`src/rtl/beat_timing_gen_if.sv`:
```
// beat_timing_gen_if
//   Link between the beat generator and the hardwired controller `cpu`.
//   Signals:
//     w1, w2, w3  beat lines, generator -> cpu (one-hot while running, all 0 when halted)
//     short       cpu -> generator: end the machine cycle after W1
//     long        cpu -> generator: extend the machine cycle to W3
//     stop        cpu -> generator: halt at the end of the current machine cycle
//   Modports:
//     master  beat generator side (drives w*, samples short/long/stop)
//     slave   cpu side (samples w*, drives short/long/stop)
//
// Link contract: there is no valid/ready pair. The beat lines act as the
// "valid" of each beat and are always accepted. The cpu answers with
// short/long/stop, which are level signals. The generator samples them
// only at the t3 rising edge that ends the current beat. Outside RUN they
// are don't-care.
interface beat_timing_gen_if;
    logic w1;
    logic w2;
    logic w3;
    logic short;
    logic long;
    logic stop;

    modport master (
        output w1, w2, w3,
        input  short, long, stop
    );

    modport slave (
        input  w1, w2, w3,
        output short, long, stop
    );
endinterface

```
`src/rtl/beat_timing_gen.sv`:
```
// beat_timing_gen
//   W-phase beat generator for the hardwired controller `cpu`.
//   It produces the one-hot beats w1/w2/w3. The cpu feedback can shorten a
//   machine cycle to W1 only, extend it to W3, or request a halt at the
//   cycle end. The front-panel QD key starts the machine. step_mode halts
//   the machine after every machine cycle.
//   Ports:
//     t3          clock, rising edge
//     clr         synchronous active-high reset; overrides every other input
//     qd          debounced start key level; its rising edge starts the machine from HALT
//     step_mode   1 = halt after every machine cycle (sampled at the cycle end)
//     bus         beat/feedback link to the cpu (master side)
//     running     1 while a beat is active
//     cycle_done  one-cycle pulse after each completed machine cycle
//     cycle_cnt   completed machine cycles, wraps at 2^CNT_W
//     dbg_state   current FSM state, for observation only
module beat_timing_gen #(
    parameter int CNT_W = 16
) (
    input  logic                 t3,
    input  logic                 clr,
    input  logic                 qd,
    input  logic                 step_mode,
    beat_timing_gen_if.master    bus,
    output logic                 running,
    output logic                 cycle_done,
    output logic [CNT_W-1:0]     cycle_cnt,
    output logic [1:0]           dbg_state
);

    typedef enum logic [1:0] {
        S_HALT = 2'd0,
        S_W1   = 2'd1,
        S_W2   = 2'd2,
        S_W3   = 2'd3
    } state_t;

    state_t state;
    state_t state_nxt;
    logic   qd_d;
    logic   qd_rise;
    logic   stop_pend;
    logic   stop_pend_nxt;
    logic   cyc_end;
    logic   w1_q;
    logic   w2_q;
    logic   w3_q;

    // A held key yields a single start: only the 0->1 transition counts.
    assign qd_rise = qd & ~qd_d;

    always_comb begin
        state_nxt     = state;
        stop_pend_nxt = stop_pend;
        cyc_end       = 1'b0;

        case (state)
            S_HALT: if (qd_rise) state_nxt = S_W1;
            S_W1: begin
                // short has priority over long in W1
                if (bus.short) cyc_end = 1'b1;
                else           state_nxt = S_W2;
            end
            S_W2: begin
                if (bus.long) state_nxt = S_W3;
                else          cyc_end   = 1'b1;
            end
            S_W3:    cyc_end   = 1'b1;
            default: state_nxt = S_HALT;
        endcase

        // stop is latched at every RUN edge, the ending edge included.
        // The halt decision below therefore sees a stop sampled at this edge.
        if (state != S_HALT) stop_pend_nxt = stop_pend | bus.stop;

        if (cyc_end) begin
            if (stop_pend_nxt || step_mode) begin
                state_nxt     = S_HALT;
                stop_pend_nxt = 1'b0;
            end else begin
                state_nxt = S_W1;
            end
        end
    end

    // The beats and status are registered from next-state so that they
    // change cleanly at the edge together with the state.
    always_ff @(posedge t3) begin
        if (clr) begin
            state      <= S_HALT;
            qd_d       <= 1'b0;
            stop_pend  <= 1'b0;
            w1_q       <= 1'b0;
            w2_q       <= 1'b0;
            w3_q       <= 1'b0;
            running    <= 1'b0;
            cycle_done <= 1'b0;
            cycle_cnt  <= '0;
        end else begin
            state      <= state_nxt;
            qd_d       <= qd;
            stop_pend  <= stop_pend_nxt;
            w1_q       <= (state_nxt == S_W1);
            w2_q       <= (state_nxt == S_W2);
            w3_q       <= (state_nxt == S_W3);
            running    <= (state_nxt != S_HALT);
            cycle_done <= cyc_end;
            if (cyc_end) cycle_cnt <= cycle_cnt + CNT_W'(1);
        end
    end

    assign bus.w1    = w1_q;
    assign bus.w2    = w2_q;
    assign bus.w3    = w3_q;
    assign dbg_state = state;

endmodule

```
`src/flat_wrapper.sv`:
```
// flat-port wrapper written by rule: the top's interface ports become plain ports
module beat_timing_gen_flat 
#(
    parameter int CNT_W = 16
)
  (t3, clr, qd, step_mode, running, cycle_done, cycle_cnt, dbg_state, bus_w1, bus_w2, bus_w3, bus_short, bus_long, bus_stop);
  beat_timing_gen_if bus_i ();
  input  logic t3;
  input  logic clr;
  input  logic qd;
  input  logic step_mode;
  output logic running;
  output logic cycle_done;
  output logic [CNT_W-1:0] cycle_cnt;
  output logic [1:0] dbg_state;
  output wire logic [$bits(bus_i.w1)-1:0] bus_w1;
  output wire logic [$bits(bus_i.w2)-1:0] bus_w2;
  output wire logic [$bits(bus_i.w3)-1:0] bus_w3;
  input wire logic [$bits(bus_i.short)-1:0] bus_short;
  input wire logic [$bits(bus_i.long)-1:0] bus_long;
  input wire logic [$bits(bus_i.stop)-1:0] bus_stop;
  assign bus_w1 = bus_i.w1;
  assign bus_w2 = bus_i.w2;
  assign bus_w3 = bus_i.w3;
  assign bus_i.short = bus_short;
  assign bus_i.long = bus_long;
  assign bus_i.stop = bus_stop;
  beat_timing_gen #(.CNT_W(CNT_W)) u_core (.t3(t3), .clr(clr), .qd(qd), .step_mode(step_mode), .bus(bus_i), .running(running), .cycle_done(cycle_done), .cycle_cnt(cycle_cnt), .dbg_state(dbg_state));
endmodule
```
`config.mk`:
```
export PLATFORM = asap7
export DESIGN_NAME = beat_timing_gen_flat
export DESIGN_NICKNAME = d
export VERILOG_FILES = /design/src/rtl/beat_timing_gen_if.sv /design/src/rtl/beat_timing_gen.sv /design/src/flat_wrapper.sv
export SDC_FILE = /design/constraint.sdc
export NUM_CORES = 1
export LEC_CHECK = 0
export BUFFER_PORTS_ARGS = -buffer_cell BUFx2_ASAP7_75t_R
export CAP_MARGIN = 20
export CORE_ASPECT_RATIO = 0.9
export CORE_UTILIZATION = 35
export CORNER = WC
export CTS_BUF_LIST = BUFx4_ASAP7_75t_R BUFx8_ASAP7_75t_R
export CTS_CLUSTER_DIAMETER = 15
export DETAILED_ROUTE_END_ITERATION = 7
export PLACE_DENSITY_LB_ADDON = 0.2
export SETUP_SLACK_MARGIN = 5.0
export SKIP_LAST_GASP = 1
export SYNTH_ARGS = -nofsm -noshare
export SYNTH_HDL_FRONTEND = slang
export SYNTH_SLANG_ARGS = --single-unit
```
`constraint.sdc`:
```
# times in ps, capacitances in fF
create_clock -name t3 -period 690 [get_ports t3]
set_input_delay 69 -clock t3 [delete_from_list [all_inputs] [get_ports t3]]
set_output_delay 69 -clock t3 [all_outputs]
set_load 1 [all_outputs]
```
==> results of run 1 <==
==> cell usage in the layout (no fill, tap or decap) <==
cell type / n
AND2x2: 6
AND3x1: 12
AND3x2: 1
AND4x1: 1
AO211x2: 1
AO21x1: 2
AO221x1: 1
AOI21x1: 1
BUFx2: 29
BUFx4: 3
DFFHQNx1: 25
INVx1: 27
INVx2: 1
NAND2x1: 10
NOR2x1: 2
OA211x2: 2
OA21x2: 1
OA31x2: 1
OAI21x1: 5
OR2x2: 3
OR2x4: 1
OR3x1: 5
OR4x1: 6
OR4x2: 3
XNOR2x2: 3
==> per-stage QoR <==
step                      setup WS [ps]  utilization [%]  hold slack (ps)  total power, mW
after floorplan                   275.2                -            64.35          0.04659
after global placement            264.0            43.18            94.60          0.04887
after detailed placement          257.1            43.18            94.66          0.04894
after CTS                         255.8            44.01            4.811          0.06442
after global routing              243.1            44.01            2.452          0.06582
final                             256.8            44.01            5.035          0.06386
==> sequential cells by signal, summed over array words and instances, names as in the netlist <==
name               flops
u_core.cycle_done      1
u_core.bus.w1          1
u_core.qd_d            1
u_core.dbg_state       2
u_core.stop_pend       1
u_core.cycle_cnt      16
u_core.bus.w2          1
u_core.bus.w3          1
u_core.running         1
==> power groups by stage <==
stage / registers, mW / clock network [mW] / logic [mW]
6_report: 0.0379 / 0.0165 / 0.00942
5_1_grt: 0.0380 / 0.0178 / 0.0101
4_1_cts: 0.0379 / 0.0169 / 0.00959
3_5_place_dp: 0.0394 / 0 / 0.00955
3_3_place_gp: 0.0394 / 0 / 0.00951
2_1_floorplan: 0.0388 / 0 / 0.00779
==> logic make-up after synthesis <==
logic type	count (synthesis)
DFF	25
buffers and inverters	33
and+or+nand+nor	50
xor gates and xnor gates	3
AOI/OAI and AO/OA	14
==> worst max-delay path: stages, from the launching register on <==
cell	delay (ps)
DFFHQNx1	104
OR4x1	84
OR4x1	74
OR4x1	85
OAI21x1	25
AND3x2	44
==> layout make-up <==
type,count,area share (%)
clock inverters,1,0.3040
well taps,46,6.991
flip-flops and latches,25,37.99
multi-input cells,67,35.94
inverters,27,6.155
clock buffers,3,1.596
repair buffers,29,11.02
==> how the worst max path moves through the flow <==
| stage | startpoint | endpoint | cells past startpoint |
|---|---|---|---|
| 3_5_place_dp | u_core.cycle_cnt[6] | u_core.cycle_cnt[15] | 5 |
| 5_1_grt | u_core.cycle_cnt[8] | u_core.cycle_cnt[15] | 5 |
| 3_3_place_gp | u_core.cycle_cnt[6] | u_core.cycle_cnt[15] | 5 |
| 6_report | u_core.cycle_cnt[6] | u_core.cycle_cnt[15] | 5 |
| 2_1_floorplan | u_core.cycle_cnt[6] | u_core.cycle_cnt[15] | 5 |
| 4_1_cts | u_core.cycle_cnt[6] | u_core.cycle_cnt[15] | 5 |
==> metal layers <==
layer	track usage, %	vias up	wire length, microns	part of all wire, %
M7	0	-	0	0
M6	0	0	0	0
M5	2.155	0	16	6.3
M4	1.836	21	17	6.6
M3	8.290	42	115	45
M2	9.435	523	107	42
M1	-	453	-	-
==> impl_summary.log, run 1 <==
[metrics] reg-to-reg slack, setup: about 260 ps
[metrics] via count of the first global-routing pass: around 1000
[metrics] register bit count reported by yosys: 25
[metrics] multi-input logic area: roughly 6.9 sq um
[metrics] share of layout cells above drive strength 1: a little over a third
[metrics] CTS H-tree depth: 1
[metrics] fraction of the mapped netlist area in adder cells: 0%
[metrics] antenna-violating nets left: 0
[metrics] pwr/cell area: 3328 nW/um^2
[metrics] number of search-and-repair iterations in the first detailed-routing pass: 2
[metrics] max frequency: 2309 MHz
[metrics] fraction of synthesized cell area taken by the top area cell type: 46.04%
[metrics] TritonCTS Buffers: 3
[metrics] worst-case reg-to-reg path depth: 5
[metrics] total number of yosys warnings: 1
[metrics] hold-fix buffer count after cts: 0
[metrics] final antenna diode count: 0
[metrics] area share of xor/xnor cells in the synthesized design: between 3 and 4%
[metrics] Hold Startpoint: clr
[metrics] final sum of negative setup slack: 0 ps
[metrics] clock network latency to the later pin of the worst-skew pair: ~77 ps
[metrics] worst clock skew: around 4.7 ps
[metrics] full die area: about 76 sq um
[metrics] post-CTS clock slew at the launch and capture registers of the worst setup and hold paths: around 41 ps
[metrics] setup violators final: 0
[metrics] worst slew pin tran: approximately 220 ps
[metrics] starting density of the core: a little over a third
[metrics] Worst Path Arrival: 493 ps
[metrics] count of input and output buffers: 29
[metrics] number of cells on the worst hold path: 2
[metrics] switching share of power: approximately 25%
[metrics] type of the worst setup path: flip-flop to flip-flop
[metrics] number of inserted filler cells in the final layout: ~250
[metrics] count of final max-slew check failures: 0
[metrics] post-synthesis simple-gate area fraction: between 20% and 30%
[metrics] r2r startpoint: u_core.cycle_cnt[6]
[metrics] I/O Pins: 30
[metrics] largest family of logic cells by synthesized area: simple AND/OR/NAND/NOR gates
[metrics] hold worst-path end: u_core.cycle_done
[metrics] capturing element type of the critical path: flip-flop
[metrics] Post-Synthesis Net Count: 132
[metrics] leading area contributor after synthesis: DFFHQNx1
[metrics] Total GRT Usage: under 10%
[metrics] Synth top cells by count: 27 x INVx1, 25 x DFFHQNx1, 12 x AND3x1, 10 x NAND2x1
[metrics] count of max-cap constraint violations: 0
[metrics] end of the worst register-to-register path: u_core.cycle_cnt[15]
[metrics] relative slew slack: 31.89%
[metrics] finished layout cell area: between 15 and 20 sq um
[metrics] synthesized area divided by synthesized cell count: between 0.1 and 0.15 sq um
[metrics] VDD IR max: around 1200 uV
[metrics] cell internal pwr: between 0.04 and 0.05 mW
[metrics] total cell area at the placement stage: 18.82 sq um
[metrics] Gate power share: between 10% and 20%
[metrics] synthesis-to-layout area growth: 21.18%
[metrics] setup repair after global routing missed its margin: false
[metrics] count of clock tree sinks: 25
[metrics] Final Critical Period: about 430 ps
[metrics] clock tree from TritonCTS: built
[metrics] register area: 7.290 sq um
[metrics] chip width: between 9 and 10 microns
[metrics] CTS Root Cell: BUFx4
[metrics] post-DR wirelength/cell: approximately 1.3 microns
[metrics] outcome: finished clean
[metrics] Hold WC Path Type: input port to flip-flop
[metrics] Lkg Pwr: roughly 250 nW
[metrics] async set or reset register ratio after synthesis: 0%
[metrics] DRC Markers: 0
[metrics] 1st-iter DRT viols: 21
[metrics] fraction of the mapped netlist area in compound gates: 11.42%
[metrics] portion of the clock cycle consumed by the worst path in the final layout: between 60 and 70%
[metrics] P_sw: approximately 0.016 mW
[metrics] Final GP Congestion: roughly 0.47
[metrics] Final Hold Violating Endpoints: 0
[metrics] die height: roughly 8.4 microns
[metrics] number of distinct library cells after synthesis: 24
[metrics] Via-to-Cell Ratio: approximately 5.2
[metrics] share of total power in the clock network: between 20% and 30%
[metrics] most common flop cell mapped by yosys: DFFHQNx1
[metrics] number of cell rows: 23
[metrics] most numerous cell in the Yosys netlist: INVx1
[metrics] placeable core region: around 44 sq um
[metrics] Reg power frac: 59.4%
[metrics] Total Wirelength: 256 microns
[metrics] count of vias placed by the detailed router: a little over 1000
[metrics] share of the yosys chip area belonging to registers: between 40% and 50%
[metrics] total standard cell area after synthesis: between 15 and 20 sq um
[metrics] number of resized instances in the post-cts repair step: 0
[metrics] global-route wire length before repair: 422 microns
[metrics] Longest Clk Path Bufs: 2
[metrics] maximum number of pins on one net before global-route repair: 22
[metrics] sum of overflow across all layers after global routing: 0
[metrics] Crit path required time: around 750 ps
[metrics] Setup crit start kind: flip-flop
[metrics] maximum fanout along the worst path: 5
[metrics] gate count after technology mapping: roughly 130
[metrics] Area contributors post-synth: DFFHQNx1 46%, INVx1 7.5%, AND3x1 6.6%, NAND2x1 5.5%, OR4x1 3.9%
[metrics] post-DP HPWL: between 150 and 200 microns
[metrics] Nets: 160
[metrics] setup bufs post-CTS: 0
[metrics] count of non-filler cells in the finished layout: 198
[metrics] dpl cells: about 190
Power figures use the tool's default switching activity.
==> run 2, diff against run 1 <==
Clock period 690 ps to 400 ps, I/O delays scaled along.
==> run 2 against run 1 <==
Net effect:
- sequential share of layout area fell by 2.6 points
- clock skew fell by 0.77 ps
- fmax up 13%
- global-route usage grew 0.45 points
- die area is the same
- non-clock buffer count grew 19
- setup slack got worse by 240 ps
- via count increased by 12%
- design area increased by 7.2%
- critical path depth is 1 higher
- wire length rose by 8.6%
- clock-buffer cell count did not move
==> impl_summary.log, run 2 (synthesis gave the netlist of run 1 again) <==
[metrics] outcome: finished clean
[metrics] share of layout cells above drive strength 1: between 40% and 50%
[metrics] M4 WL post-DR: between 15 and 20 microns
[metrics] worst slew pin tran: a little under 100 ps
[metrics] setup repair after global routing missed its margin: true
[metrics] Hold WC Path Type: input port to flip-flop
[metrics] DRC Markers: 0
[metrics] count of clock tree sinks: 25
[metrics] hold slack: around 16 ps
[metrics] number of cell rows: 23
[metrics] count of final max-slew check failures: 0
[metrics] post-DP HPWL: between 200 and 250 microns
[metrics] number of search-and-repair iterations in the first detailed-routing pass: 1
[metrics] placeable core region: between 40 and 50 sq um
[metrics] type of the worst setup path: flip-flop to flip-flop
[metrics] Hold Startpoint: qd
[metrics] Longest Clk Path Bufs: 2
[metrics] Max Used Layer: M5
[metrics] via count of the first global-routing pass: between 1000 and 1500
[metrics] critical-path cell list: OR4x1 -> OR4x1 -> OR4x1 -> BUFx2 -> OAI21x1 -> AOI21x1
[metrics] r2r startpoint: u_core.cycle_cnt[7]
[metrics] die height: 8.380 microns
[metrics] global-route wire length before repair: ~470 microns
[metrics] commonest non-fill, non-tap cell in the layout: BUFx2
[metrics] setup violators final: 0
[metrics] CTS H-tree depth: 1
[metrics] final antenna diode count: 0
[metrics] worst clock skew: slightly below 4 ps
[metrics] Final Critical Period: 382.6 ps
[metrics] worst-case reg-to-reg path depth: 6
[metrics] portion of the clock cycle consumed by the worst path in the final layout: 95.65%
[metrics] chip width: ~9.1 microns
[metrics] clock network latency to the later pin of the worst-skew pair: roughly 77 ps
[metrics] final core occ: ~47%
[metrics] clock tree from TritonCTS: built
[metrics] peak per-stage delay on the critical path: 86 ps
[metrics] maximum fanout along the worst path: 3
[metrics] Critical Path Most Common Cell: OR4x1
[metrics] post-CTS clock slew at the launch and capture registers of the worst setup and hold paths: just under 40 ps
[metrics] sum of overflow across all layers after global routing: 0
[metrics] starting density of the core: 36.32%
[metrics] dpl ws: about 22 ps
[metrics] hold worst-path end: u_core.qd_d
[metrics] pwr/cell area: 5442 nW/um^2
[metrics] post-layout worst setup margin: 17.40 ps
[metrics] TritonCTS Buffers: 3
[metrics] dpl cells: approximately 210
[metrics] synthesis-to-layout area growth: 29.93%
[metrics] number of cells on the worst hold path: 3
[metrics] number of resized instances in the post-cts repair step: 0
[metrics] I/O Pins: 30
[metrics] count of non-filler cells in the finished layout: 217
[metrics] Biggest register: u_core.cycle_cnt
[metrics] full die area: between 70 and 80 sq um
[metrics] most frequent cells in the layout: 48 x BUFx2, 27 x INVx1, 25 x DFFHQNx1
[metrics] capturing element type of the critical path: flip-flop
[metrics] count of input and output buffers: 29
[metrics] relative slew slack: 69.57%
[metrics] M2 routed wirelength after detailed routing: between 100 and 150 microns
[metrics] CTS Root Cell: BUFx4
[metrics] amount of wire on M3 after detailed routing: 127 microns
[metrics] library cell contributing the largest single delay on the critical path: DFFHQNx1
[metrics] Crit path required time: between 400 and 500 ps
[metrics] VDD IR max: 2035 uV
[metrics] finished layout cell area: around 21 sq um
[metrics] 1st-iter DRT viols: 0
[metrics] Setup crit start kind: flip-flop
[metrics] Total GRT Usage: just under 5%
[metrics] maximum number of pins on one net before global-route repair: 15
[metrics] antenna-violating nets left: 0
[metrics] Final GP Congestion: between 0.4 and 0.5
[metrics] max frequency: around 2600 MHz
[metrics] number of inserted filler cells in the final layout: about 240
[metrics] Nets: between 150 and 200
[metrics] reg-to-reg slack, setup: between 15 and 20 ps
[metrics] Worst Path Arrival: about 460 ps
[metrics] end of the worst register-to-register path: u_core.cycle_cnt[14]
[metrics] total cell area at the placement stage: approximately 20 sq um
[metrics] Final Hold Violating Endpoints: 0
[metrics] count of vias placed by the detailed router: roughly 1200
[metrics] worst setup path startpoint: u_core.cycle_cnt[7]
[metrics] max FFs per register: 16
[metrics] post-DR wirelength/cell: 1.281 microns
[metrics] Power Total: around 0.11 mW
[metrics] Lkg Pwr: 271.0 nW
[metrics] final sum of negative setup slack: 0 ps
[metrics] Via-to-Cell Ratio: 5.355
[metrics] Total Wirelength: around 280 microns
[metrics] count of max-cap constraint violations: 0
## run 2: cell type report
cell class                 count  area (sq um)  area share (%)
sequential                    25         7.290           35.44
multi-input combinational     67         6.896           33.52
tap                           46         1.341           6.520
inverter                      27         1.181           5.741
clock buffer                   3        0.3062           1.488
clock inverter                 1       0.05832          0.2835
timing repair buffer          48         3.499           17.01
## run 2: per-layer routing
layer	GRT usage (%)	vias up
M1	-	491
M5	1.805	0
M7	0	-
M2	9.604	608
M3	9.923	40
M6	0	0
M4	2.449	23
## run 2: power by group
group	total [mW]	internal, mW	switching, mW
Combinational	0.0194	0.0100	0.00912
Clock	0.0284	0.0112	0.0172
Sequential	0.0642	0.0629	0.00126
## run 2: worst max path at each step
stage                                 to  slack, ps  cells past startpoint
global route        u_core.cycle_cnt[14]          5                      6
detailed placement  u_core.cycle_cnt[15]         22                      5
finish              u_core.cycle_cnt[14]         17                      6
floorplan           u_core.cycle_cnt[15]        -13                      5
global placement    u_core.cycle_cnt[15]         25                      5
CTS                 u_core.cycle_cnt[14]         18                      6
## run 2: what timing repair did
action,4_1_cts,5_1_grt
hold endpoints to repair,4,0
hold buffers,5,0
setup buffers,0,1
setup endpoints to repair,0,1
## run 2: critical path, delay by kind of cell (launching register included)
kind / cells / cell delay (ps)
compound gates: 2 / 40
simple gates: 3 / 209
flops: 1 / 86
buf+inv: 1 / 43
==> run 3, diff against run 2 <==
Settings changed: CTS_BUF_LIST BUFx4_ASAP7_75t_R BUFx8_ASAP7_75t_R to unset.
==> run 3 against run 2 <==
Net effect:
- setup slack got worse by 7.9 ps
- largest power group unchanged
- highest routed layer unchanged
- largest cell class unchanged
- total power increased by 2.6%
- combinational power barely moved
- global-route usage barely moved
- die area unchanged
- flip-flop and latch count is the same
- wire length fell by 1.4%
==> impl_summary.log, run 3 (synthesis gave the netlist of run 1 again) <==
[metrics] Final Hold Violating Endpoints: 0
[metrics] count of max-cap constraint violations: 0
[metrics] r2r startpoint: u_core.cycle_cnt[7]
[metrics] Worst Path Arrival: around 440 ps
[metrics] type of the worst setup path: flip-flop to flip-flop
[metrics] Gate power share: roughly 17%
[metrics] commonest non-fill, non-tap cell in the layout: BUFx2
[metrics] pwr/cell area: roughly 5600 nW/um^2
[metrics] placeable core region: 43.59 sq um
[metrics] hold slack: around 14 ps
[metrics] clock tree from TritonCTS: built
[metrics] share of total power in the clock network: a little over a quarter
[metrics] Hold WC Path Type: input port to flip-flop
[metrics] post-DP HPWL: 217.4 microns
[metrics] worst setup path startpoint: u_core.cycle_cnt[7]
[metrics] Total Wirelength: 274 microns
[metrics] count of input and output buffers: 29
[metrics] Nets: approximately 180
[metrics] count of clock tree sinks: 25
[metrics] Final Critical Period: approximately 400 ps
[metrics] DRC Markers: 0
[metrics] TritonCTS Buffers: 3
[metrics] synthesis-to-layout area growth: 30.29%
[metrics] capturing element type of the critical path: flip-flop
[metrics] worst slew pin tran: ~96 ps
[metrics] CTS Root Cell: BUFx2
[metrics] post-DR wirelength/cell: 1.263 microns
[metrics] max FFs per register: 16
[metrics] portion of the clock cycle consumed by the worst path in the final layout: a little over nine tenths
[metrics] number of resized instances in the post-cts repair step: 0
[metrics] 1st-iter DRT viols: 4
[metrics] starting density of the core: 36.32%
[metrics] Power Total: 0.1148 mW
[metrics] relative slew slack: a little over two thirds
[metrics] Total GRT Usage: just under 5%
[metrics] clock network latency to the later pin of the worst-skew pair: roughly 74 ps
[metrics] most frequent cells in the layout: 51 x BUFx2, 27 x INVx1, 25 x DFFHQNx1
[metrics] switching share of power: a little under a quarter
[metrics] I/O Pins: 30
[metrics] number of search-and-repair iterations in the first detailed-routing pass: 3
[metrics] sum of overflow across all layers after global routing: 0
[metrics] max frequency: about 2600 MHz
[metrics] VDD IR max: 2042 uV
[metrics] via count of the first global-routing pass: ~1200
[metrics] Biggest register: u_core.cycle_cnt
[metrics] Final GP Congestion: around 0.5
[metrics] setup repair after global routing missed its margin: true
[metrics] M4 WL post-DR: around 21 microns
[metrics] full die area: between 70 and 80 sq um
[metrics] reg-to-reg slack, setup: about 9.5 ps
[metrics] Crit path required time: around 450 ps
[metrics] Reg power frac: between 50% and 60%
[metrics] worst clock skew: just over 8 ps
[metrics] maximum number of pins on one net before global-route repair: 15
[metrics] number of cell rows: 23
[metrics] P_sw: ~0.027 mW
[metrics] CTS H-tree depth: 1
[metrics] count of vias placed by the detailed router: about 1100
[metrics] chip width: just over 9 microns
[metrics] count of final max-slew check failures: 0
[metrics] amount of wire on M3 after detailed routing: about 130 microns
[metrics] number of inserted filler cells in the final layout: between 200 and 250
[metrics] setup violators final: 0
[metrics] outcome: finished clean
[metrics] M2 routed wirelength after detailed routing: around 110 microns
[metrics] Via-to-Cell Ratio: about 5.2
[metrics] final antenna diode count: 0
[metrics] cell internal pwr: approximately 0.087 mW
[metrics] share of layout cells above drive strength 1: 43.27%
[metrics] die height: 8.380 microns
[metrics] Lkg Pwr: about 270 nW
[metrics] Hold Startpoint: bus_long
[metrics] Longest Clk Path Bufs: 2
[metrics] antenna-violating nets left: 0
[metrics] global-route wire length before repair: roughly 470 microns
[metrics] maximum fanout along the worst path: 3
[metrics] post-CTS clock slew at the launch and capture registers of the worst setup and hold paths: about 65 ps
[metrics] Setup crit start kind: flip-flop
-- run 3: cell types whose count changed in the layout (fill, tap and decap cells not counted) --
cell / delta
BUFx2: +3
BUFx4: -3
BUFx10: +1
INVx2: -1
-- run 3: timing repair --
action                                  4_1_cts  5_1_grt
setup buffers                                 0        1
hold endpoints to repair                      4        0
endpoints found under the setup margin        0        2
hold buffers                                  5        0
-- run 3: cell type report --
cell class	instances	area, sq um	share of cell area [%]
multi-input cells	67	6.896	33.43
well taps	46	1.341	6.502
clock buffers	4	0.4228	2.049
inverters	27	1.181	5.724
repair buffers	48	3.499	16.96
flip-flops and latches	25	7.290	35.34
-- run 3: final timing paths --
kind                               end  cells past startpoint
setup reg to reg  u_core.cycle_cnt[15]                      5
hold / removal           u_core.bus.w3                      3
setup / recovery  u_core.cycle_cnt[15]                      5
hold reg to reg   u_core.cycle_cnt[13]                      2
-- run 3: stage by stage --
step | utilization (%) | std cells | TNS (ps) | setup WS, ps | cell area, sq um
after floorplan | - | 125 | -13.47 | -13.47 | 15.83
after global placement | 45.35 | 207 | 0 | 24.99 | 19.77
after detailed placement | 45.35 | 207 | 0 | 21.68 | 19.77
after CTS | 47.16 | 216 | 0 | 10.72 | 20.56
after global routing | 47.32 | 217 | -2.848 | -2.848 | 20.63
final | 47.32 | 217 | 0 | 9.533 | 20.63
-- run 3: metal layers --
layer	track usage, %	share of wire [%]	vias to the layer above
M1	-	-	491
M2	9.553	40	571
M3	9.966	47	47
M4	2.449	7.7	21
M5	1.631	5.1	0
M6	0	0	0
M7	0	0	-
-- run 3: critical path, cell delays in order (launching register included) --
cell and delay [ps]:
DFFHQNx1 93, OR4x1 67, OR4x1 69, OR4x1 74, OAI21x1 22, AND3x2 44
-- run 3: power by group through the flow --
stage	registers, mW	clock network (mW)	logic [mW]
6_report	0.0642	0.0313	0.0193
2_1_floorplan	0.0669	0	0.0133
3_3_place_gp	0.0667	0	0.0187
3_5_place_dp	0.0667	0	0.0188
4_1_cts	0.0642	0.0323	0.0195
5_1_grt	0.0644	0.0339	0.0205
